File: src/rtl/sprite_motion_ctrl_if.sv
// Corner-probe handshake between the sprite motion sequencer and the wall lookup.
// The master presents a coordinate with valid; the slave answers with ack and wall.
interface sprite_motion_ctrl_if;
    logic       probe_valid;
    logic [9:0] probe_x;
    logic [9:0] probe_y;
    logic       probe_ack;
    logic       probe_wall;

    modport master (
        output probe_valid, probe_x, probe_y,
        input  probe_ack, probe_wall
    );

    modport slave (
        input  probe_valid, probe_x, probe_y,
        output probe_ack, probe_wall
    );
endinterface

File: src/rtl/sprite_motion_ctrl.sv
// Frame-paced sprite motion sequencer: clamps a candidate step, probes its four
// corners against the wall lookup, then commits or rejects the move.
module sprite_motion_ctrl #(
    parameter logic [9:0] START_X   = 10'd6,
    parameter logic [9:0] START_Y   = 10'd406,
    parameter logic [9:0] SPR_W     = 10'd70,
    parameter logic [9:0] SPR_H     = 10'd70,
    parameter logic [9:0] STEP      = 10'd2,
    parameter logic [3:0] FRAME_DIV = 4'd1,
    parameter logic [9:0] X_MIN     = 10'd6,
    parameter logic [9:0] X_MAX     = 10'd635,
    parameter logic [9:0] Y_MIN     = 10'd6,
    parameter logic [9:0] Y_MAX     = 10'd475
) (
    input  logic                        pclk,
    input  logic                        rst,
    input  logic                        frame_tick,
    input  logic [3:0]                  dir_req,
    sprite_motion_ctrl_if.master        prb,
    output logic [9:0]                  pos_x,
    output logic [9:0]                  pos_y,
    output logic                        busy,
    output logic                        moved,
    output logic                        blocked,
    output logic                        overrun
);

    localparam logic [10:0] L_STEP  = {1'b0, STEP};
    localparam logic [10:0] L_SPR_W = {1'b0, SPR_W};
    localparam logic [10:0] L_SPR_H = {1'b0, SPR_H};
    localparam logic [10:0] L_X_MIN = {1'b0, X_MIN};
    localparam logic [10:0] L_X_MAX = {1'b0, X_MAX};
    localparam logic [10:0] L_Y_MIN = {1'b0, Y_MIN};
    localparam logic [10:0] L_Y_MAX = {1'b0, Y_MAX};

    typedef enum logic [1:0] {S_IDLE, S_CALC, S_PROBE, S_COMMIT} state_t;
    typedef enum logic [1:0] {D_UP, D_DOWN, D_LEFT, D_RIGHT} dir_t;

    state_t     r_state;
    dir_t       r_dir;
    dir_t       w_dir;
    logic [3:0] r_cnt;
    logic [1:0] r_corner;
    logic [1:0] w_next_corner;
    logic [9:0] r_pos_x, r_pos_y;
    logic [9:0] r_cx, r_cy;
    logic [9:0] r_px, r_py;
    logic [9:0] w_cx, w_cy;
    logic [9:0] w_nx, w_ny;
    logic       r_valid, r_moved, r_blocked, r_overrun;
    logic       w_accept;

    always_comb begin
        w_dir = D_RIGHT;
        if (dir_req[3])      w_dir = D_UP;
        else if (dir_req[2]) w_dir = D_DOWN;
        else if (dir_req[1]) w_dir = D_LEFT;
    end

    // Bound tests run in 11 bits so y+STEP+SPR_H-1 can exceed 1023 without wrapping.
    always_comb begin
        w_cx = r_pos_x;
        w_cy = r_pos_y;
        case (r_dir)
            D_UP:    w_cy = ({1'b0, r_pos_y} < L_Y_MIN + L_STEP) ? Y_MIN : r_pos_y - STEP;
            D_DOWN:  w_cy = ({1'b0, r_pos_y} + L_STEP + L_SPR_H - 11'd1 > L_Y_MAX)
                            ? Y_MAX - SPR_H + 10'd1 : r_pos_y + STEP;
            D_LEFT:  w_cx = ({1'b0, r_pos_x} < L_X_MIN + L_STEP) ? X_MIN : r_pos_x - STEP;
            D_RIGHT: w_cx = ({1'b0, r_pos_x} + L_STEP + L_SPR_W - 11'd1 > L_X_MAX)
                            ? X_MAX - SPR_W + 10'd1 : r_pos_x + STEP;
            default: ;
        endcase
    end

    always_comb begin
        w_next_corner = r_corner + 2'd1;
        w_nx          = r_cx + (w_next_corner[0] ? SPR_W - 10'd1 : '0);
        w_ny          = r_cy + (w_next_corner[1] ? SPR_H - 10'd1 : '0);
        w_accept      = (r_cnt == FRAME_DIV - 4'd1);
    end

    always_ff @(posedge pclk) begin
        if (rst) begin
            r_state   <= S_IDLE;
            r_dir     <= D_RIGHT;
            r_cnt     <= '0;
            r_corner  <= '0;
            r_pos_x   <= START_X;
            r_pos_y   <= START_Y;
            r_cx      <= START_X;
            r_cy      <= START_Y;
            r_px      <= '0;
            r_py      <= '0;
            r_valid   <= 1'b0;
            r_moved   <= 1'b0;
            r_blocked <= 1'b0;
            r_overrun <= 1'b0;
        end else begin
            r_moved   <= 1'b0;
            r_blocked <= 1'b0;
            r_overrun <= frame_tick && (r_state != S_IDLE);
            case (r_state)
                S_IDLE: begin
                    if (frame_tick) begin
                        if (w_accept) begin
                            r_cnt <= '0;
                            if (dir_req != 4'd0) begin
                                r_dir   <= w_dir;
                                r_state <= S_CALC;
                            end
                        end else begin
                            r_cnt <= r_cnt + 4'd1;
                        end
                    end
                end
                S_CALC: begin
                    if (w_cx == r_pos_x && w_cy == r_pos_y) begin
                        r_state <= S_IDLE;
                    end else begin
                        r_cx     <= w_cx;
                        r_cy     <= w_cy;
                        r_px     <= w_cx;
                        r_py     <= w_cy;
                        r_corner <= '0;
                        r_valid  <= 1'b1;
                        r_state  <= S_PROBE;
                    end
                end
                S_PROBE: begin
                    if (r_valid && prb.probe_ack) begin
                        if (prb.probe_wall) begin
                            r_valid   <= 1'b0;
                            r_blocked <= 1'b1;
                            r_state   <= S_IDLE;
                        end else if (r_corner == 2'd3) begin
                            r_valid <= 1'b0;
                            r_state <= S_COMMIT;
                        end else begin
                            r_corner <= w_next_corner;
                            r_px     <= w_nx;
                            r_py     <= w_ny;
                        end
                    end
                end
                S_COMMIT: begin
                    r_pos_x <= r_cx;
                    r_pos_y <= r_cy;
                    r_moved <= 1'b1;
                    r_state <= S_IDLE;
                end
                default: r_state <= S_IDLE;
            endcase
        end
    end

    assign prb.probe_valid = r_valid;
    assign prb.probe_x     = r_px;
    assign prb.probe_y     = r_py;
    assign pos_x           = r_pos_x;
    assign pos_y           = r_pos_y;
    assign busy            = (r_state != S_IDLE);
    assign moved           = r_moved;
    assign blocked         = r_blocked;
    assign overrun         = r_overrun;

endmodule

File: src/flat_wrapper.sv
// flat-port wrapper written by rule: the top's interface ports become plain ports
module sprite_motion_ctrl_flat 
#(
    parameter logic [9:0] START_X   = 10'd6,
    parameter logic [9:0] START_Y   = 10'd406,
    parameter logic [9:0] SPR_W     = 10'd70,
    parameter logic [9:0] SPR_H     = 10'd70,
    parameter logic [9:0] STEP      = 10'd2,
    parameter logic [3:0] FRAME_DIV = 4'd1,
    parameter logic [9:0] X_MIN     = 10'd6,
    parameter logic [9:0] X_MAX     = 10'd635,
    parameter logic [9:0] Y_MIN     = 10'd6,
    parameter logic [9:0] Y_MAX     = 10'd475
)
  (pclk, rst, frame_tick, dir_req, pos_x, pos_y, busy, moved, blocked, overrun, prb_probe_valid, prb_probe_x, prb_probe_y, prb_probe_ack, prb_probe_wall);
  sprite_motion_ctrl_if prb_i ();
  input  logic pclk;
  input  logic rst;
  input  logic frame_tick;
  input  logic [3:0] dir_req;
  output logic [9:0] pos_x;
  output logic [9:0] pos_y;
  output logic busy;
  output logic moved;
  output logic blocked;
  output logic overrun;
  output wire logic [$bits(prb_i.probe_valid)-1:0] prb_probe_valid;
  output wire logic [$bits(prb_i.probe_x)-1:0] prb_probe_x;
  output wire logic [$bits(prb_i.probe_y)-1:0] prb_probe_y;
  input wire logic [$bits(prb_i.probe_ack)-1:0] prb_probe_ack;
  input wire logic [$bits(prb_i.probe_wall)-1:0] prb_probe_wall;
  assign prb_probe_valid = prb_i.probe_valid;
  assign prb_probe_x = prb_i.probe_x;
  assign prb_probe_y = prb_i.probe_y;
  assign prb_i.probe_ack = prb_probe_ack;
  assign prb_i.probe_wall = prb_probe_wall;
  sprite_motion_ctrl #(.START_X(START_X), .START_Y(START_Y), .SPR_W(SPR_W), .SPR_H(SPR_H), .STEP(STEP), .FRAME_DIV(FRAME_DIV), .X_MIN(X_MIN), .X_MAX(X_MAX), .Y_MIN(Y_MIN), .Y_MAX(Y_MAX)) u_core (.pclk(pclk), .rst(rst), .frame_tick(frame_tick), .dir_req(dir_req), .prb(prb_i), .pos_x(pos_x), .pos_y(pos_y), .busy(busy), .moved(moved), .blocked(blocked), .overrun(overrun));
endmodule
File: config.mk
export PLATFORM = ihp-sg13g2
export DESIGN_NAME = sprite_motion_ctrl_flat
export DESIGN_NICKNAME = d
export VERILOG_FILES = /design/src/rtl/sprite_motion_ctrl_if.sv /design/src/rtl/sprite_motion_ctrl.sv /design/src/flat_wrapper.sv
export SDC_FILE = /design/constraint.sdc
export NUM_CORES = 1
export LEC_CHECK = 0
export ABC_AREA = 1
export CORE_AREA = 18 18 151 154
export DETAILED_ROUTE_END_ITERATION = 10
export DIE_AREA = 0 0 169 172
export DONT_BUFFER_PORTS = 1
export PLACE_DENSITY = 0.8
export SLEW_MARGIN = 20
export SYNTH_ARGS = -nofsm -noshare
export SYNTH_HDL_FRONTEND = slang
export SYNTH_SLANG_ARGS = --single-unit
export TNS_END_PERCENT = 5
File: constraint.sdc
create_clock -name pclk -period 1.55 [get_ports pclk]
set_input_delay 0.2325 -clock pclk [delete_from_list [all_inputs] [get_ports pclk]]
set_output_delay 0.2325 -clock pclk [all_outputs]
set_load 0.005 [all_outputs]
File: ihp-sg13g2_excerpts/config.mk
# From ihp-sg13g2/config.mk (excerpt)
# The design's config.mk overrides what is set with ?=.
export DONT_USE_CELLS += \
sg13g2_lgcp_1 \
sg13g2_sighold \
sg13g2_slgcp_1 \
sg13g2_dfrbp_2
export IO_PLACER_V ?= Metal2
export IO_PLACER_H ?= Metal3
export MIN_ROUTING_LAYER    ?= Metal2
export MAX_ROUTING_LAYER    ?= Metal5
File: ihp-sg13g2_excerpts/tech.lef
# From ihp-sg13g2/lef/sg13g2_tech.lef (excerpt)
LAYER Metal1
  TYPE ROUTING ;
  DIRECTION HORIZONTAL ;
  PITCH 0.42 ;
  WIDTH 0.16 ;
END Metal1
LAYER Metal2
  TYPE ROUTING ;
  DIRECTION VERTICAL ;
  PITCH 0.48 ;
  WIDTH 0.20 ;
END Metal2
LAYER Metal3
  TYPE ROUTING ;
  DIRECTION HORIZONTAL ;
  PITCH 0.42 ;
  WIDTH 0.20 ;
END Metal3
LAYER Metal4
  TYPE ROUTING ;
  DIRECTION VERTICAL ;
  PITCH 0.48 ;
  WIDTH 0.20 ;
END Metal4
LAYER Metal5
  TYPE ROUTING ;
  DIRECTION HORIZONTAL ;
  PITCH 0.42 ;
  WIDTH 0.20 ;
END Metal5
# From ihp-sg13g2/lef/sg13g2_stdcell.lef (excerpt)
SITE CoreSite
  CLASS CORE ;
  SIZE 0.48 BY 3.78 ;
END CoreSite
File: ihp-sg13g2_excerpts/setRC.tcl
# From ihp-sg13g2/setRC.tcl (excerpt)
# kohm/um and pF/um, for estimates until the routed wires are extracted.
set_layer_rc -layer Metal2 -resistance 2.53519E-03 -capacitance 1.69121E-04
set_layer_rc -layer Metal3 -resistance 1.54329E-03 -capacitance 1.82832E-04
set_layer_rc -layer Metal4 -resistance 6.31424E-04 -capacitance 1.66454E-04
set_layer_rc -layer Metal5 -resistance 6.84051E-04 -capacitance 8.57431E-05
set_wire_rc -signal -resistance 2.07259E-03 -capacitance 1.73072E-04
set_wire_rc -clock -resistance 2.48603E-03 -capacitance 1.44812E-04
File: ihp-sg13g2_excerpts/cells.lib
/* An excerpt, not the whole library; the values are those that the flow read. Cells: for some kinds
   of gate, the type with the most instances after synthesis (run 1). Some cells of the worst setup
   path after layout (run 1) are included. Delay tables are given for some arcs of that path, cut to
   the rows and columns near its slews and loads. Further tables are examples, with their first few
   index points only. Everything else is left out. */
/* ihp-sg13g2/lib/sg13g2_stdcell_typ_1p20V_25C.lib */
library (sg13g2_stdcell_typ_1p20V_25C) {
  delay_model : table_lookup;
  capacitive_load_unit (1,pf);
  leakage_power_unit : "1pW";
  time_unit : "1ns";
  voltage_unit : "1V";
  input_threshold_pct_fall : 50;
  input_threshold_pct_rise : 50;
  nom_temperature : 25;
  nom_voltage : 1.2;
  output_threshold_pct_fall : 50;
  output_threshold_pct_rise : 50;
  slew_lower_threshold_pct_fall : 20;
  slew_lower_threshold_pct_rise : 20;
  slew_upper_threshold_pct_fall : 80;
  slew_upper_threshold_pct_rise : 80;
  operating_conditions (sg13g2_stdcell_typ_1p20V_25C) {
    process : 1;
    temperature : 25;
    voltage : 1.2;
  }
  power_lut_template (POWER_7x7ds1) {
    variable_1 : input_transition_time;
    variable_2 : total_output_net_capacitance;
  }
  lu_table_template (TIMING_DELAY_7x7ds1) {
    variable_1 : input_net_transition;
    variable_2 : total_output_net_capacitance;
  }
  power_lut_template (passive_POWER_7x1ds1) {
    variable_1 : input_transition_time;
  }
  cell (sg13g2_a21oi_1) {
    area : 9.072;
    cell_leakage_power : 114.477;
    pin (Y) {
      direction : "output";
      function : "!((A1*A2)+B1)";
    }
    pin (A1) {
      direction : "input";
      capacitance : 0.00301392;
    }
    pin (A2) {
      direction : "input";
      capacitance : 0.00304949;
    }
    pin (B1) {
      direction : "input";
      capacitance : 0.00287829;
    }
  }
  cell (sg13g2_buf_1) {
    area : 7.2576;
    pin (X) {
      direction : "output";
      function : "A";
      timing () {
        related_pin : "A";
        timing_sense : positive_unate;
        timing_type : combinational;
        cell_fall (TIMING_DELAY_7x7ds1) {
          index_1 ("0.0186, 0.0966");
          index_2 ("0.001, 0.0234, 0.039");
          values ( \
            "0.0526983, 0.107891, 0.142774", \
            "0.0854813, 0.142136, 0.177085" \
          );
        }
      }
    }
    pin (A) {
      direction : "input";
      capacitance : 0.00226339;
    }
  }
  cell (sg13g2_dfrbpq_1) {
    area : 48.9888;
    cell_leakage_power : 510.516;
    pin (Q) {
      direction : "output";
      function : "IQ";
    }
    pin (CLK) {
      direction : "input";
      capacitance : 0.00276968;
      internal_power () {
        rise_power (passive_POWER_7x1ds1) {
          index_1 ("0.0186, 0.0966, 0.174");
          values ( \
            "0.0110468, 0.0106605, 0.0106869" \
          );
        }
      }
    }
    pin (D) {
      direction : "input";
      capacitance : 0.00141962;
    }
    pin (RESET_B) {
      direction : "input";
      capacitance : 0.00508666;
    }
    ff (IQ,IQN) {
      clear : "RESET_B'";
      clocked_on : "CLK";
      next_state : "D";
    }
  }
  cell (sg13g2_dfrbpq_2) {
    area : 50.8032;
    pin (Q) {
      direction : "output";
      function : "IQ";
      timing () {
        related_pin : "CLK";
        timing_sense : non_unate;
        timing_type : rising_edge;
        cell_rise (TIMING_DELAY_7x7ds1) {
          index_1 ("0.0186, 0.0966, 0.174");
          index_2 ("0.001, 0.0468");
          values ( \
            "0.167479, 0.239245", \
            "0.205028, 0.276785", \
            "0.230715, 0.302456" \
          );
        }
      }
    }
    pin (CLK) {
      direction : "input";
      capacitance : 0.00277906;
    }
    pin (D) {
      direction : "input";
      capacitance : 0.00142328;
    }
    pin (RESET_B) {
      direction : "input";
      capacitance : 0.00513072;
    }
    ff (IQ,IQN) {
      clear : "RESET_B'";
      clocked_on : "CLK";
      next_state : "D";
    }
  }
  cell (sg13g2_nand2_1) {
    area : 7.2576;
    cell_leakage_power : 81.2456;
    pin (Y) {
      direction : "output";
      function : "!(A*B)";
      timing () {
        related_pin : "A";
        timing_sense : negative_unate;
        timing_type : combinational;
        cell_fall (TIMING_DELAY_7x7ds1) {
          index_1 ("0.0186, 0.0966");
          index_2 ("0.001, 0.0234, 0.039");
          values ( \
            "0.0301493, 0.124142, 0.187883", \
            "0.0529312, 0.165599, 0.230177" \
          );
        }
      }
      internal_power () {
        related_pin : "B";
        rise_power (POWER_7x7ds1) {
          index_1 ("0.0186, 0.0966");
          index_2 ("0.001, 0.0234, 0.039");
          values ( \
            "0.00191815, 0.00206323, 0.00203896", \
            "0.00176814, 0.00192937, 0.00193448" \
          );
        }
      }
    }
    pin (A) {
      direction : "input";
      capacitance : 0.00288593;
    }
    pin (B) {
      direction : "input";
      capacitance : 0.00297812;
    }
  }
  cell (sg13g2_nor2b_1) {
    area : 9.072;
    pin (Y) {
      direction : "output";
      function : "!(A+!B_N)";
      timing () {
        related_pin : "B_N";
        timing_sense : positive_unate;
        timing_type : combinational;
        cell_rise (TIMING_DELAY_7x7ds1) {
          index_1 ("0.0186, 0.0966, 0.174");
          index_2 ("0.001, 0.0234");
          values ( \
            "0.0718906, 0.203199", \
            "0.105429, 0.236985", \
            "0.126989, 0.258726" \
          );
        }
      }
    }
    pin (A) {
      direction : "input";
      capacitance : 0.00292348;
    }
    pin (B_N) {
      direction : "input";
      capacitance : 0.00226593;
    }
  }
}
[Word level (Yosys, flattened, before mapping)]
Index checks and enable logic that the tools add are counted.
Word-level totals
  register bits after elaboration: 74
  bits in latches: 0
  bits in writable memories: 0
  ROM bits: 0
  input port bits: 9
  output and inout bits: 45
  logic and storage cells: 110
  memories: 0
Cells by class
  $add $sub $neg: 14
  multiply operators: 0
  div/mod/pow operators: 0
  $lt $le $gt $ge: 4
  equal/unequal tests: 17
  shifts and indexed selects: 0
  muxes and demuxes: 42
  bitwise logic cells: 3
  reductions and logical operators: 16
Operators by type and width (number)
  10-bit two-way mux: 12
  10-bit case mux with 2 select lines: 4
  2-bit two-way mux: 13
  10-bit by 2-bit adder with 11-bit output (second input constant): 2
  11-bit by 7-bit adder with 11-bit output (second input constant): 2
  11-bit by 1-bit subtractor with 11-bit output (second input constant): 2
  10-bit adder: 2
  10-bit by 2-bit adder with 10-bit output (second input constant): 2
  10-bit equality test: 2
  10-bit by 4-bit < comparator with 1-bit output (second input constant): 2
  10-bit by 2-bit subtractor with 10-bit output (second input constant): 2
  7-bit two-way mux: 2
  11-bit by 10-bit greater-than comparator with 1-bit output (second input constant): 1
  11-bit by 9-bit greater-than comparator with 1-bit output (second input constant): 1
  2-bit equality test (second input constant): 5
  5-bit AND reduction: 2
  2-bit inequality test (second input constant): 4
  2-bit case mux with 4 select lines: 1
  4-bit AND reduction: 2
  1-bit two-way mux: 7
  2-bit by 1-bit inequality test with 1-bit output (second input constant): 3
  4-bit by 1-bit adder with 4-bit output (second input constant): 1
  2-bit by 1-bit equality test with 1-bit output (second input constant): 2
  2-bit zero test: 2
  12 further kinds: 18

[Longest topological paths before layout]
Gate-level depths: netlist (run 1).
  depth after elaboration: 10
  depth in mapped cells: 23
  gate-level depth less buffers: 20

[Worst setup path after synthesis (run 1)]
Ideal clock, no wire load.
  path kind: reg-to-reg
  start point: register u_core.r_pos_x[2], in the netlist u_core.pos_x[2]
  end point: register u_core.r_px[3], in the netlist u_core.prb.probe_x[3]
  library setup time: 0.118 ns
  arrival: 1.615 ns
  data required time: 1.432 ns
  path slack: -0.183 ns
  stages on the path, launching flop included: 22
  path buffers: 3
  clock period less this slack: 1.733 ns
  cells stage by stage: dfrbpq_1 -> buf_8 -> nand2_2 -> nor2_2 -> nand3_1 -> nor2_2 -> xnor2_1 -> nand2_2 -> nand3_1 -> nand2_2 -> nand2_2 -> nand2_1 -> nor2_2 -> nand3_1 -> nand2_2 -> buf_8 -> nand2_2 -> nand2_2 -> buf_8 -> nand2_2 -> nand2_2 -> nor2b_2
Between the ends
  longest elaborated chain between the ends: 10
  elaborated cells between the ends (all ways): 16
  classes of those cells: add/sub (5); order compare (2); eq/ne (2); mux (5); reduce/logical (2)
RTL lines
  start: declaration: line sprite_motion_ctrl.sv:45  | logic [9:0] r_pos_x, r_pos_y;
  start signal: assignment: line sprite_motion_ctrl.sv:146  | r_pos_x <= r_cx;
  10-bit by 2-bit adder with 11-bit output: line sprite_motion_ctrl.sv:69  | D_RIGHT: w_cx = ({1'b0, r_pos_x} + L_STEP + L_SPR_W - 11'd1 > L_X_MAX)
  11-bit by 7-bit adder with 11-bit output: line sprite_motion_ctrl.sv:69
  11-bit by 1-bit subtractor with 11-bit output: line sprite_motion_ctrl.sv:69
  11-bit by 10-bit greater-than comparator with 1-bit output: line sprite_motion_ctrl.sv:69
  10-bit two-way mux: line sprite_motion_ctrl.sv:70  | ? X_MAX - SPR_W + 10'd1 : r_pos_x + STEP;
  10-bit case mux with 2 select lines: line sprite_motion_ctrl.sv:64  | case (r_dir)
  10-bit equality test: line sprite_motion_ctrl.sv:117  | if (w_cx == r_pos_x && w_cy == r_pos_y) begin
  1-bit logical AND: line sprite_motion_ctrl.sv:117
  2-bit inequality test (no source line)
  5-bit AND reduction (no source line)
  end signal: assignment: line sprite_motion_ctrl.sv:122  | r_px <= w_cx;
  end signal: assignment: line sprite_motion_ctrl.sv:140  | r_px <= w_nx;
  end: declaration: line sprite_motion_ctrl.sv:47  | logic [9:0] r_px, r_py;
Parallel ways exist; a longest one is shown, timed or not. The select of a mux whose other input is x is not followed.
A chain may end at the register's enable or synchronous reset.

[Worst setup path in the final report (run 1)]
  start point: register u_core.r_pos_y[1], in the netlist u_core.pos_y[1]
  end point: register u_core.r_py[7], in the netlist u_core.prb.probe_y[7]
Between the ends
  longest elaborated chain between the ends: 10
  elaborated cells between the ends (all ways): 16
  classes of those cells: add/sub (5); order compare (2); eq/ne (2); mux (5); reduce/logical (2)
RTL lines
  start: declaration: line sprite_motion_ctrl.sv:45
  start signal: assignment: line sprite_motion_ctrl.sv:147  | r_pos_y <= r_cy;
  10-bit by 2-bit adder with 11-bit output: line sprite_motion_ctrl.sv:66  | D_DOWN: w_cy = ({1'b0, r_pos_y} + L_STEP + L_SPR_H - 11'd1 > L_Y_MAX)
  11-bit by 7-bit adder with 11-bit output: line sprite_motion_ctrl.sv:66
  11-bit by 1-bit subtractor with 11-bit output: line sprite_motion_ctrl.sv:66
  11-bit by 9-bit greater-than comparator with 1-bit output: line sprite_motion_ctrl.sv:66
  10-bit two-way mux: line sprite_motion_ctrl.sv:67  | ? Y_MAX - SPR_H + 10'd1 : r_pos_y + STEP;
  10-bit case mux with 2 select lines: line sprite_motion_ctrl.sv:64
  10-bit equality test: line sprite_motion_ctrl.sv:117
  1-bit logical AND: line sprite_motion_ctrl.sv:117
  2-bit inequality test (no source line)
  5-bit AND reduction (no source line)
  end signal: assignment: line sprite_motion_ctrl.sv:123  | r_py <= w_cy;
  end signal: assignment: line sprite_motion_ctrl.sv:141  | r_py <= w_ny;
  end: declaration: line sprite_motion_ctrl.sv:47
Parallel ways exist; a longest one is shown, timed or not. The select of a mux whose other input is x is not followed.

[The excerpt's cells in the synthesized netlist (run 1)]
Instances and area
  nand2_1: number 147, total area 1066.9 um^2
  a21oi_1: number 80, total area 725.8 um^2
  dfrbpq_1: number 74, total area 3625.2 um^2
  buf_1: number 20, total area 145.2 um^2
  nor2b_1: number 13, total area 117.9 um^2
  other types (26): number 403, total area 3761.0 um^2
  all cells: number 737, total area 9441.9 um^2

[Worst setup path after layout (run 1), arc by arc]
Loads are pin plus wire capacitance. Wire resistance can move a delay away from a plain table lookup.
Launch
  path kind: reg-to-reg
  launch clock arrival: 0.3428 ns
Arc by arc
  dfrbpq_2: pins CLK -> Q, edge in and out rise -> rise, wire delay to the input 0.0000 ns, slew at the input 0.0341 ns, fanout 6, output load 0.0354 pF, arc delay 0.2284 ns
  nand3_1: pins A -> Y, edge in and out rise -> fall, wire delay to the input 0.0007 ns, slew at the input 0.0823 ns, fanout 2, output load 0.0106 pF, arc delay 0.1274 ns
  nor2_2: pins A -> Y, edge in and out fall -> rise, wire delay to the input 0.0001 ns, slew at the input 0.1144 ns, fanout 4, output load 0.0163 pF, arc delay 0.1178 ns
  nand4_1: pins A -> Y, edge in and out rise -> fall, wire delay to the input 0.0001 ns, slew at the input 0.0893 ns, fanout 3, output load 0.0111 pF, arc delay 0.1647 ns
  nand2_1: pins A -> Y, edge in and out fall -> rise, wire delay to the input 0.0000 ns, slew at the input 0.1583 ns, fanout 1, output load 0.0095 pF, arc delay 0.0916 ns
  nand2_1: pins A -> Y, edge in and out rise -> fall, wire delay to the input 0.0002 ns, slew at the input 0.0717 ns, fanout 1, output load 0.0073 pF, arc delay 0.0758 ns
  nand2_1: pins A -> Y, edge in and out fall -> rise, wire delay to the input 0.0001 ns, slew at the input 0.0599 ns, fanout 2, output load 0.0121 pF, arc delay 0.0713 ns
  nand2_2: pins B -> Y, edge in and out rise -> fall, wire delay to the input 0.0001 ns, slew at the input 0.0643 ns, fanout 2, output load 0.0074 pF, arc delay 0.0624 ns
  nand2_1: pins A -> Y, edge in and out fall -> rise, wire delay to the input 0.0000 ns, slew at the input 0.0523 ns, fanout 1, output load 0.0132 pF, arc delay 0.0716 ns
  nand2_2: pins B -> Y, edge in and out rise -> fall, wire delay to the input 0.0003 ns, slew at the input 0.0680 ns, fanout 1, output load 0.0103 pF, arc delay 0.0704 ns
  nor2_2: pins A -> Y, edge in and out fall -> rise, wire delay to the input 0.0002 ns, slew at the input 0.0501 ns, fanout 1, output load 0.0075 pF, arc delay 0.0690 ns
  nand3_1: pins C -> Y, edge in and out rise -> fall, wire delay to the input 0.0001 ns, slew at the input 0.0522 ns, fanout 1, output load 0.0096 pF, arc delay 0.1212 ns
  nand2_2: pins A -> Y, edge in and out fall -> rise, wire delay to the input 0.0001 ns, slew at the input 0.1019 ns, fanout 3, output load 0.0149 pF, arc delay 0.0674 ns
  nand2_2: pins A -> Y, edge in and out rise -> fall, wire delay to the input 0.0002 ns, slew at the input 0.0531 ns, fanout 5, output load 0.0192 pF, arc delay 0.0805 ns
  buf_1: pins A -> X, edge in and out fall -> fall, wire delay to the input 0.0002 ns, slew at the input 0.0713 ns, fanout 1, output load 0.0105 pF, arc delay 0.0985 ns
  buf_8: pins A -> X, edge in and out fall -> fall, wire delay to the input 0.0002 ns, slew at the input 0.0421 ns, fanout 6, output load 0.0226 pF, arc delay 0.0818 ns
  nand3_1: pins A -> Y, edge in and out fall -> rise, wire delay to the input 0.0002 ns, slew at the input 0.0244 ns, fanout 1, output load 0.0108 pF, arc delay 0.0560 ns
  nor2b_1: pins B_N -> Y, edge in and out rise -> rise, wire delay to the input 0.0002 ns, slew at the input 0.0764 ns, fanout 1, output load 0.0026 pF, arc delay 0.1062 ns
End of the path
  arrival: 2.1079 ns
  data required time: 1.7758 ns
  path slack: -0.3320 ns

==> results.txt, run 1 <==
TAP cells: 0
Crit. Startpoint: u_core.pos_y[1]
power density over cell area: 758 nW/um^2
Critical R2R Capture: u_core.prb.probe_y[7]
Worst-path clk slew: 0.04 ns
Tightest Pin Transition: 0.263 ns
number of cells on the worst hold path: 2
I/O Buffers: 0
synthesized area: 9440 um^2
cell-internal power: 5880 uW
pins over their fanout limit: 1
net switching fraction of the power: 35.5%
Logic pwr share: 44.2%
initial antenna violation count: 0
Sw Pwr: 3240 uW
number of distinct library cell variants in the gate-level netlist after synthesis: 31
max-slew violation count: 0
placed wire-length estimate: 17,400 um
cell family with the largest share of critical-path delay: simple AND/OR/NAND/NOR gates
final hold violation count: 0
final worst setup slack: -0.332 ns
worst-path cell with the longest stage delay: dfrbpq_2
clock buffers created by TritonCTS: 17
Hold Crit Endpoint: u_core.r_cy[4]
HP Class: input port to register
fin crit share: 121%
Total Routed Length: 22,700 um
minimum hold slack: 0.00978 ns
ratio of cells with drive above 1 in the final layout: 17.6%
DRC violations left: 0
DRT iter0 DRCs: 475
Rows: 35
count of filler cells inserted in the layout: 860
ANT nets after route: 0
number of cells after detailed placement: 964
level count of the clock H-tree: 4
Clock Sinks: 74
floorplan die height: 172 um
largest voltage drop on the vdd net: 18.6 mV
gp weighted congestion: 0.522
via-per-instance ratio: 5.76
effective utilization at floorplan: 53.9%
shortest clock period the worst path allows after layout: 1.88 ns
power share of the sequential group: 40.2%
top-level port count: 54
count of final setup violators: 44
startpoint of the worst-slack reg-to-reg timing path: u_core.pos_y[1]
buffers plus inverters on the worst setup path: 2
vias in the first global route: 5,604
buffer levels on the longest clock path: 2
result of the run: finished with violations
Yosys warnings: 1
standard cell area after detailed placement: 11,000 um^2
wire length per cell after detailed routing: 22.0 um
Syn Area/Cell: 12.8 um^2
clock share of power: 15.5%
area used by sequential logic in the layout: 3650 um^2
crit path DAT: 2.11 ns
most used cells in the layout excluding fill and tap cells: buf_1, nand2_1, a21oi_1, tiehi, inv_1
antenna cells: 0
area enclosed by the die boundary: 29,100 um^2
kind of end point of the critical path: register
commonest non-fill, non-tap cell in the layout: buf_1
unrepaired setup endpoints after global routing: true
achievable frequency: 531 MHz
cell at the root of the clock tree: buf_4
number of iterations in the first detailed-routing pass: 4
Req. time, crit path: 1.78 ns
Startpoint Class: register
critical path peak fanout: 6
area growth from synthesis to layout: 27.4%
placeable core area: 17,500 um^2
failing checks: max-fanout violations, negative setup slack
design area: 12,000 um^2
type of the worst setup path: register to register
max-cap violations: 0
maximum clock skew at final layout: 0.0105 ns
overflow left after global routing: 0
first-pass GRT wire length: 35,800 um
all-layer global routing usage: 10.8%
Static Leak: 0.418 uW
proportion of synthesized chip area in sequential cells: 38.4%
final net count: 1,026
total via count in the routed design: 5,930
clock network latency to the later pin of the worst-skew pair: 0.35 ns
flip-flop and latch count after synthesis: 74
largest net degree at the start of global routing: 17
cell count after synthesis: 737
biggest cell delay along the critical path: 0.23 ns
Slew Limit Headroom: 89.5%
non-filler cells, final: 1,029
cell-by-cell listing of the critical path: nand3_1 -> nor2_2 -> nand4_1 -> nand2_1 -> nand2_1 -> nand2_1 -> nand2_2 -> nand2_1 -> nand2_2 -> nor2_2 -> nand3_1 -> nand2_2 -> nand2_2 -> buf_1 -> buf_8 -> nand3_1 -> nor2b_1
Die Width: 169 um
path depth of the worst reg2reg path: 17
area occupied by multi-input gates: 5040 um^2
clock tree from TritonCTS: built
min-delay src: rst
R2R setup slack: -0.33 ns
==> synthesized netlist by cell type <==
| library cell | n | area [um^2] |
|---|---|---|
| nand2_1 | 147 | 1070 |
| a21oi_1 | 80 | 726 |
| dfrbpq_1 | 74 | 3630 |
| inv_1 | 67 | 365 |
| nor2_1 | 61 | 443 |
| o21ai_1 | 59 | 535 |
| nand3_1 | 54 | 490 |
| nand2_2 | 34 | 370 |
| nor2_2 | 23 | 250 |
| buf_1 | 20 | 145 |
| xnor2_1 | 18 | 261 |
| nor2b_1 | 13 | 118 |
| nor3_1 | 13 | 118 |
| buf_8 | 9 | 212 |
| a22oi_1 | 7 | 75.9 |
| buf_2 | 7 | 63.5 |
| inv_2 | 7 | 50.8 |
| buf_4 | 6 | 87.1 |
| nand4_1 | 6 | 65.3 |
| and2_1 | 5 | 45.4 |
| nand2b_1 | 5 | 45.4 |
| nor2b_2 | 5 | 63.5 |
| xor2_1 | 4 | 58.1 |
| nor4_1 | 3 | 32.7 |
| a21o_1 | 2 | 25.4 |
| inv_4 | 2 | 21.8 |
| nor3_2 | 2 | 32.7 |
| a21oi_2 | 1 | 14.5 |
| a221oi_1 | 1 | 14.5 |
| nand3b_1 | 1 | 12.7 |
| tiehi | 1 | 7.26 |
==> worst max path at each step <==
stage,end,slack [ns],cells after the start
CTS,u_core.prb.probe_y[2],-0.29,19
global route,u_core.prb.probe_y[2],-0.48,18
detailed placement,u_core.prb.probe_valid,-0.43,18
finish,u_core.prb.probe_y[7],-0.33,17
global placement,u_core.r_cx[0],-0.33,17
floorplan,u_core.prb.probe_x[3],-0.17,21
==> metrics by stage <==
stage	worst slack, ns	total power, uW	setup TNS, ns	utilization [%]
floorplan	-0.166	6110	-4.58	-
global route	-0.475	9700	-18.83	68.6
finish	-0.332	9120	-12.80	68.6
detailed placement	-0.428	7310	-17.53	62.9
CTS	-0.290	8870	-11.08	67.0
global placement	-0.334	7140	-13.04	62.9
==> power by group through the flow <==
stage	combinational, uW	sequential, uW	clock (uW)
after floorplan	2530	3570	0
after global placement	3470	3680	0
after detailed placement	3610	3690	0
after CTS	3760	3670	1440
after global routing	4450	3730	1520
final	4030	3670	1420
==> cell families after synthesis <==
family                    share of synthesized area, %
and+or+nand+nor                                   33.4
AOI/OAI and AO/OA                                 14.7
buffers and inverters                             10.0
DFF                                               38.4
xor gates and xnor gates                          3.38
other                                           0.0769
==> routing by layer <==
metal   global-route usage, %  share of wire [%]  vias to the layer above  wire length (um)
Metal2                   30.4                 52                     2640             11900
Metal3                   14.2                 38                      350              8600
Metal1                      -                  -                     2937                 -
Metal5                      0              0.071                        -                16
Metal4                   1.06                9.6                        3              2170
==> state kept, by name, summed over array words and instances, names as in the netlist <==
name,flops
u_core.pos_x,10
u_core.r_cy,10
u_core.r_cnt,4
u_core.moved,1
u_core.overrun,1
u_core.pos_y,10
u_core.r_corner,2
u_core.blocked,1
u_core.r_state,2
u_core.prb.probe_y,10
u_core.r_dir,2
u_core.prb.probe_x,10
u_core.prb.probe_valid,1
u_core.r_cx,10
==> final cells by class <==
cell class              instances  area share [%]
flip-flops and latches         74            30.3
tie cells                      74            4.46
inverters                      76            3.65
clock buffers                  25            3.74
repair buffers                230            15.7
multi-input cells             544            41.9
clock inverters                 6           0.271
==> what timing repair did <==
item,in CTS,in global routing
pin swaps,17,30
hold endpoints to repair,8,5
setup buffers,16,14
hold buffers,3,1
endpoints found under the setup margin,44,44
gates resized for setup,20,46
No activity file was read; power rests on OpenSTA's default activity.
==> inputs of run 2 (changes only) <==
--- a/config.mk
+++ b/config.mk
@@ -10,8 +10,8 @@
 export DETAILED_ROUTE_END_ITERATION = 10
 export DIE_AREA = 0 0 169 172
 export DONT_BUFFER_PORTS = 1
-export PLACE_DENSITY = 0.8
-export SLEW_MARGIN = 20
+export PLACE_DENSITY = 0.72
+export SLEW_MARGIN = 10
 export SYNTH_ARGS = -nofsm -noshare
 export SYNTH_HDL_FRONTEND = slang
 export SYNTH_SLANG_ARGS = --single-unit
==> run 2 against run 1 <==
- worst hold slack better by 0.0096 ns
- the run still ends with max-fanout violations, negative setup slack unresolved
- first-iteration DRC count down 16%
- setup slack worse by 0.0072 ns
- die area did not move
- total power is 0.92% lower
- non-clock buffer count shrank 14
- maximum frequency fell by 0.38%
- highest routed layer unchanged
- critical path type unchanged
- final area shrank 1.6%
- via count fell by 4.6%
==> results.txt, run 2 (same netlist as run 1, synthesis figures left out) <==
antenna cells: 0 (unchanged)
Clock Sinks: 74 (unchanged)
count of final setup violators: 44 (unchanged)
fin crit share: 122% (+0.46 points)
achievable frequency: 529 MHz (-0.38%)
I/O Buffers: 0 (unchanged)
Crit. Startpoint: u_core.pos_y[3]
capturing instance or port of the critical path: u_core.prb.probe_y[2]
buffer levels on the longest clock path: 2 (unchanged)
total via count in the routed design: 5,660 (-4.6%)
largest voltage drop on the vdd net: 14.2 mV (-24%)
Worst-path clk slew: 0.03 ns (about the same)
cell at the root of the clock tree: buf_4
max-cap violations: 0 (unchanged)
initial antenna violation count: 0 (unchanged)
most used cells in the layout excluding fill and tap cells: buf_1, nand2_1, a21oi_1
critical path peak fanout: 6 (unchanged)
design area: 11,800 um^2 (-1.6%)
result of the run: finished with violations
maximum clock skew at final layout: 0.00874 ns (-0.00175 ns)
final worst setup slack: -0.339 ns (-0.00715 ns)
R2R setup slack: -0.34 ns (about the same)
DRC violations left: 0 (unchanged)
minimum hold slack: 0.0194 ns (+0.00964 ns)
Slew Limit Headroom: 90.3% (+0.85 points)
path depth of the worst reg2reg path: 20 (+3)
level count of the clock H-tree: 4 (unchanged)
Critical R2R Capture: u_core.prb.probe_y[2]
area growth from synthesis to layout: 25.4%
shortest clock period the worst path allows after layout: 1.89 ns (+0.00715 ns)
Rows: 35 (unchanged)
floorplan die height: 172 um (unchanged)
net switching fraction of the power: 34.8% (-0.65 points)
number of iterations in the first detailed-routing pass: 5 (+1)
ANT nets after route: 0 (unchanged)
clock network latency to the later pin of the worst-skew pair: 0.34 ns (about the same)
TAP cells: 0 (unchanged)
area enclosed by the die boundary: 29,100 um^2 (unchanged)
commonest non-fill, non-tap cell in the layout: buf_1
standard cell area after detailed placement: 11,100 um^2 (+0.39%)
vias in the first global route: 5,454 (-2.7%)
Logic pwr share: 43.7% (-0.5 points)
type of the worst setup path: register to register
kind of end point of the critical path: register
cell-internal power: 5890 uW (about the same)
unrepaired setup endpoints after global routing: true
gp weighted congestion: 0.489 (-6.3%)
Startpoint Class: register
final hold violation count: 0 (unchanged)
first-pass GRT wire length: 34,800 um (-3.0%)
DRT iter0 DRCs: 397 (-16%)
power share of the sequential group: 40.6% (+0.4 points)
power after layout: 9030 uW (-0.92%)
via-per-instance ratio: 5.57 (-3.3%)
Most Frequent Cell on Critical Path: nand2_2
Total Routed Length: 21,800 um (-4.0%)
worst-path cell with the longest stage delay: dfrbpq_2
failing checks: max-fanout violations, negative setup slack
max-slew violation count: 0 (unchanged)
wire length per cell after detailed routing: 21.4 um (-2.8%)
placed wire-length estimate: 17,400 um (-0.32%)
biggest cell delay along the critical path: 0.22 ns (about the same)
crit path DAT: 2.10 ns (about the same)
Req. time, crit path: 1.76 ns (-0.02 ns)
startpoint of the worst-slack reg-to-reg timing path: u_core.pos_y[3]
largest net degree at the start of global routing: 17 (unchanged)
Tightest Pin Transition: 0.242 ns (-0.0213 ns)
effective utilization at floorplan: 53.9% (unchanged)
worst slack at placement: -0.331 ns (+0.0967 ns)
ratio of cells with drive above 1 in the final layout: 14.8% (-2.8 points)
placeable core area: 17,500 um^2 (unchanged)
Sw Pwr: 3150 uW (-2.7%)
clock buffers created by TritonCTS: 17 (unchanged)
Die Width: 169 um (unchanged)
clock tree from TritonCTS: built
final net count: 1,012 (-1.4%)
pins over their fanout limit: 1 (unchanged)
HP Class: input port to register
all-layer global routing usage: 10.4% (-0.39 points)
Static Leak: 0.416 uW (-0.42%)
clock share of power: 15.7% (+0.2 points)
power density over cell area: 763 nW/um^2 (+0.64%)
cell-by-cell listing of the critical path: nand3_1 -> nor2_2 -> buf_1 -> xnor2_1 -> nand3_1 -> nand2_2 -> nand2_2 -> nand2_2 -> nand2_2 -> nor2_2 -> nand2_2 -> nor2_2 -> nand3_1 -> nand2_2 -> nand2_2 -> buf_8 -> buf_8 -> nand3_1 -> nand2_1 -> nor2_2
overflow left after global routing: 0 (unchanged)
Final Util: 67.6% (-1.1 points)
top-level port count: 54 (unchanged)
==> run 2: changes by cell type in the layout (fill, tap and decap cells not counted), sizes merged <==
cell / before / now
dlygate4sd3: 4 / 2
buf: 251 / 240
==> run 2: timing repair <==
| action | 4_1_cts | 5_1_grt |
|---|---|---|
| endpoints found under the hold margin | 8 | 4 |
| hold buffers | 1 | 1 |
| setup buffers | 11 | 6 |
| resized for setup | 19 | 13 |
| pin swaps | 14 | 7 |
| endpoints found under the setup margin | 44 | 44 |
==> run 2: worst min path at each step <==
stage / to / cells past startpoint / from
4_1_cts: u_core.r_cy[2] / 2 / rst
2_1_floorplan: u_core.r_cnt[3] / 1 / u_core.r_cnt[3]
5_1_grt: u_core.pos_x[1] / 2 / rst
3_3_place_gp: u_core.r_cnt[3] / 1 / u_core.r_cnt[3]
6_report: u_core.r_cy[4] / 2 / rst
3_5_place_dp: u_core.r_cnt[3] / 1 / u_core.r_cnt[3]
==> run 2: metrics by stage <==
step	setup TNS [ns]	cells
floorplan	-4.58	810
global placement	-8.68	965
detailed placement	-12.65	965
CTS	-10.55	1009
global route	-20.12	1016
finish	-12.97	1016
==> run 2: routing by layer <==
layer	share of wire (%)	GRT usage [%]	routed length, um
Metal5	0.11	0	24
Metal4	7.1	0.321	1550
Metal3	40	14.7	8750
Metal2	53	28.7	11400
==> run 2: critical path: cells and delay by family, from the launching register on <==
kind          cells  cell delay, ns
flops             1            0.22
xor+xnor          1            0.09
simple gates     16            1.19
buf+inv           3            0.26
==> run 2: power groups by stage <==
stage	Clock, uW	Combinational, uW	Sequential [uW]
2_1_floorplan	0	2530	3570
3_3_place_gp	0	3570	3690
3_5_place_dp	0	3700	3700
4_1_cts	1440	3860	3680
5_1_grt	1530	4370	3730
6_report	1420	3950	3670
==> run 2: layout make-up <==
class                   instances  area, um^2
inverters                      76         437
repair buffers                216        1780
clock buffers                  26         457
multi-input cells             544        4960
clock inverters                 6        32.7
tie cells                      74         537
flip-flops and latches         74        3640
fillers                       911        5680
==> inputs of run 3 (changes only) <==
--- a/config.mk
+++ b/config.mk
@@ -6,11 +6,11 @@
 export NUM_CORES = 1
 export LEC_CHECK = 0
 export ABC_AREA = 1
-export CORE_AREA = 18 18 151 154
+export CORE_AREA = 18 18 214 120
 export DETAILED_ROUTE_END_ITERATION = 10
-export DIE_AREA = 0 0 169 172
+export DIE_AREA = 0 0 232 138
 export DONT_BUFFER_PORTS = 1
-export PLACE_DENSITY = 0.72
+export PLACE_DENSITY = 0.66
 export SLEW_MARGIN = 10
 export SYNTH_ARGS = -nofsm -noshare
 export SYNTH_HDL_FRONTEND = slang
==> run 3 against run 2 <==
- the run still ends with max-fanout violations, negative setup slack unresolved
- via count down 0.51%
- routed wire length is 10% higher
- count of clock-buffer cells in the layout unchanged
- global-route usage decreased by 0.46 points
- total power up 12%
- critical path depth did not move
- maximum frequency decreased by 5.9%
- highest routed layer unchanged
- register-to-register slack lost 0.12 ns
- combinational power grew 4%
==> results.txt, run 3 (same netlist as run 1, synthesis figures left out) <==
result of the run: finished with violations
failing checks: max-fanout violations, negative setup slack
type of the worst setup path: register to register
Critical R2R Capture: u_core.r_corner[1]
first-pass GRT wire length: 37,200 um (+7.0%)
capturing instance or port of the critical path: u_core.r_corner[1]
area enclosed by the die boundary: 32,000 um^2 (+10%)
level count of the clock H-tree: 4 (unchanged)
final net count: 1,018 (+0.59%)
largest net degree at the start of global routing: 19 (+2)
R2R setup slack: -0.46 ns (-0.12 ns)
effective utilization at floorplan: 49.2% (-4.7 points)
initial antenna violation count: 0 (unchanged)
Die Width: 232 um (+37%)
placed wire-length estimate: 19,000 um (+9.0%)
final worst setup slack: -0.458 ns (-0.118 ns)
clock tree from TritonCTS: built
path depth of the worst reg2reg path: 20 (unchanged)
placeable core area: 19,200 um^2 (+9.5%)
ANT nets after route: 0 (unchanged)
TAP cells: 0 (unchanged)
fin crit share: 130% (+7.6 points)
clock share of power: 23.1% (+7.4 points)
DRC violations left: 0 (unchanged)
pins over their fanout limit: 1 (unchanged)
critical path peak fanout: 6 (unchanged)
minimum hold slack: 0.0165 ns (-0.00295 ns)
top-level port count: 54 (unchanged)
I/O Buffers: 0 (unchanged)
Req. time, crit path: 1.73 ns (-0.03 ns)
Logic pwr share: 40.4% (-3.3 points)
gp weighted congestion: 0.516 (+5.5%)
final hold violation count: 0 (unchanged)
number of iterations in the first detailed-routing pass: 4 (-1)
max-slew violation count: 0 (unchanged)
ratio of cells with drive above 1 in the final layout: 17.0% (+2.3 points)
power share of the sequential group: 36.5% (-4.1 points)
power density over cell area: 825 nW/um^2 (+8.2%)
largest voltage drop on the vdd net: 16.4 mV (+16%)
worst slack at placement: -0.397 ns (-0.0660 ns)
antenna cells: 0 (unchanged)
Rows: 26 (-26%)
Slew Limit Headroom: 90.2% (-0.17 points)
Sw Pwr: 3480 uW (+10%)
total via count in the routed design: 5,631 (-0.51%)
Clock Sinks: 74 (unchanged)
net switching fraction of the power: 34.2% (-0.60 points)
shortest clock period the worst path allows after layout: 2.01 ns (+0.118 ns)
commonest non-fill, non-tap cell in the layout: buf_1
Crit. Startpoint: u_core.pos_y[6]
vias in the first global route: 5,668 (+3.9%)
clock buffers created by TritonCTS: 17 (unchanged)
cell at the root of the clock tree: buf_8
floorplan die height: 138 um (-20%)
Total Routed Length: 24,000 um (+10%)
via-per-instance ratio: 5.51 (-1.1%)
cell-internal power: 6680 uW (+13%)
achievable frequency: 498 MHz (-5.9%)
Startpoint Class: register
Tightest Pin Transition: 0.246 ns (+0.00425 ns)
kind of end point of the critical path: register
buffer levels on the longest clock path: 2 (unchanged)
DRT iter0 DRCs: 366 (-7.8%)
all-layer global routing usage: 9.97% (-0.46 points)
max-cap violations: 0 (unchanged)
HP Class: input port to register
maximum clock skew at final layout: 0.00780 ns (-0.000944 ns)
wire length per cell after detailed routing: 23.5 um (+9.8%)
Static Leak: 0.504 uW (+21%)
area growth from synthesis to layout: 30.3%
clock network latency to the later pin of the worst-skew pair: 0.30 ns (-0.04 ns)
crit path DAT: 2.19 ns (+0.09 ns)
count of final setup violators: 44 (unchanged)
most used cells in the layout excluding fill and tap cells: buf_1, nand2_1, a21oi_1
overflow left after global routing: 0 (unchanged)
startpoint of the worst-slack reg-to-reg timing path: u_core.pos_y[6]
unrepaired setup endpoints after global routing: true
Worst-path clk slew: 0.03 ns (about the same)
-- run 3: cell types whose count changed in the layout (fill, tap and decap cells not counted), moves of 4 or more --
| cell | before | now |
|---|---|---|
| nor2_2 | 31 | 35 |
| buf_8 | 24 | 7 |
| buf_1 | 196 | 205 |
| nand2_2 | 46 | 62 |
| buf_4 | 7 | 2 |
| nor2_1 | 53 | 49 |
| buf_16 | 0 | 17 |
| nand2_1 | 135 | 119 |
-- run 3: power groups by stage --
stage | Combinational, uW | Clock (uW) | Sequential (uW)
floorplan | 2530 | 0 | 3570
global placement | 3580 | 0 | 3700
finish | 4100 | 2350 | 3700
CTS | 3800 | 2370 | 3710
detailed placement | 3670 | 0 | 3720
global route | 4510 | 2460 | 3770
-- run 3: how the worst min path moves through the flow --
stage	startpoint	endpoint	slack [ns]	cells past startpoint
floorplan	u_core.r_cnt[3]	u_core.r_cnt[3]	0.26	1
global placement	u_core.r_cnt[3]	u_core.r_cnt[3]	0.28	1
detailed placement	u_core.r_cnt[3]	u_core.r_cnt[3]	0.28	1
CTS	rst	u_core.moved	0.01	1
global route	rst	u_core.moved	0.009	1
finish	rst	u_core.moved	0.02	1
-- run 3: metal layers --
layer / vias to the layer above / routed length [um] / track usage, %
Metal1: 2932 / - / -
Metal2: 2526 / 10900 / 21.5
Metal3: 164 / 12400 / 18.6
Metal4: 9 / 717 / 0.0549
Metal5: - / 60 / 0
-- run 3: timing repair --
| action | CTS | global route |
|---|---|---|
| endpoints found under the setup margin | 44 | 44 |
| setup buffers | 9 | 10 |
| resized for setup | 25 | 38 |
| pin swaps | 10 | 21 |
| hold buffers | 1 | 0 |
| endpoints found under the hold margin | 5 | 0 |
-- run 3: final cells by class --
type | count | area, um^2
clock buffer | 26 | 815
clock inverter | 6 | 32.7
fill | 1029 | 6890
inverter | 76 | 445
multi-input combinational | 544 | 5030
sequential | 74 | 3650
tie | 74 | 537
timing repair buffer | 222 | 1800
-- run 3: through the flow --
stage          instances  utilization, %  area (um^2)  setup TNS [ns]  total power, uW
6_report            1022            64.1        12300          -17.61            10200
5_1_grt             1022            64.1        12300          -21.74            10700
4_1_cts             1012            62.8        12100          -12.91             9880
3_5_place_dp         970            57.5        11000          -15.18             7400
3_3_place_gp         970            57.5        11000          -14.04             7280
2_1_floorplan        810               -         9980           -4.58             6110
-- run 3: critical path, cell delays in order, from the launching register on --
cell      delay (ns)
dfrbpq_2        0.22
buf_1           0.08
buf_1           0.15
nand4_1         0.15
buf_2           0.12
buf_1           0.07
nand2_1         0.04
nand2_1         0.07
nand2_2         0.05
nand2_2         0.06
nand2_2         0.04
nand2_1         0.05
nor2_1          0.06
nand3_1         0.18
nand2_2         0.09
nand2_2         0.11
nand2_2         0.11
inv_4           0.06
buf_2           0.09
nor2_2          0.05
nor2_1          0.04
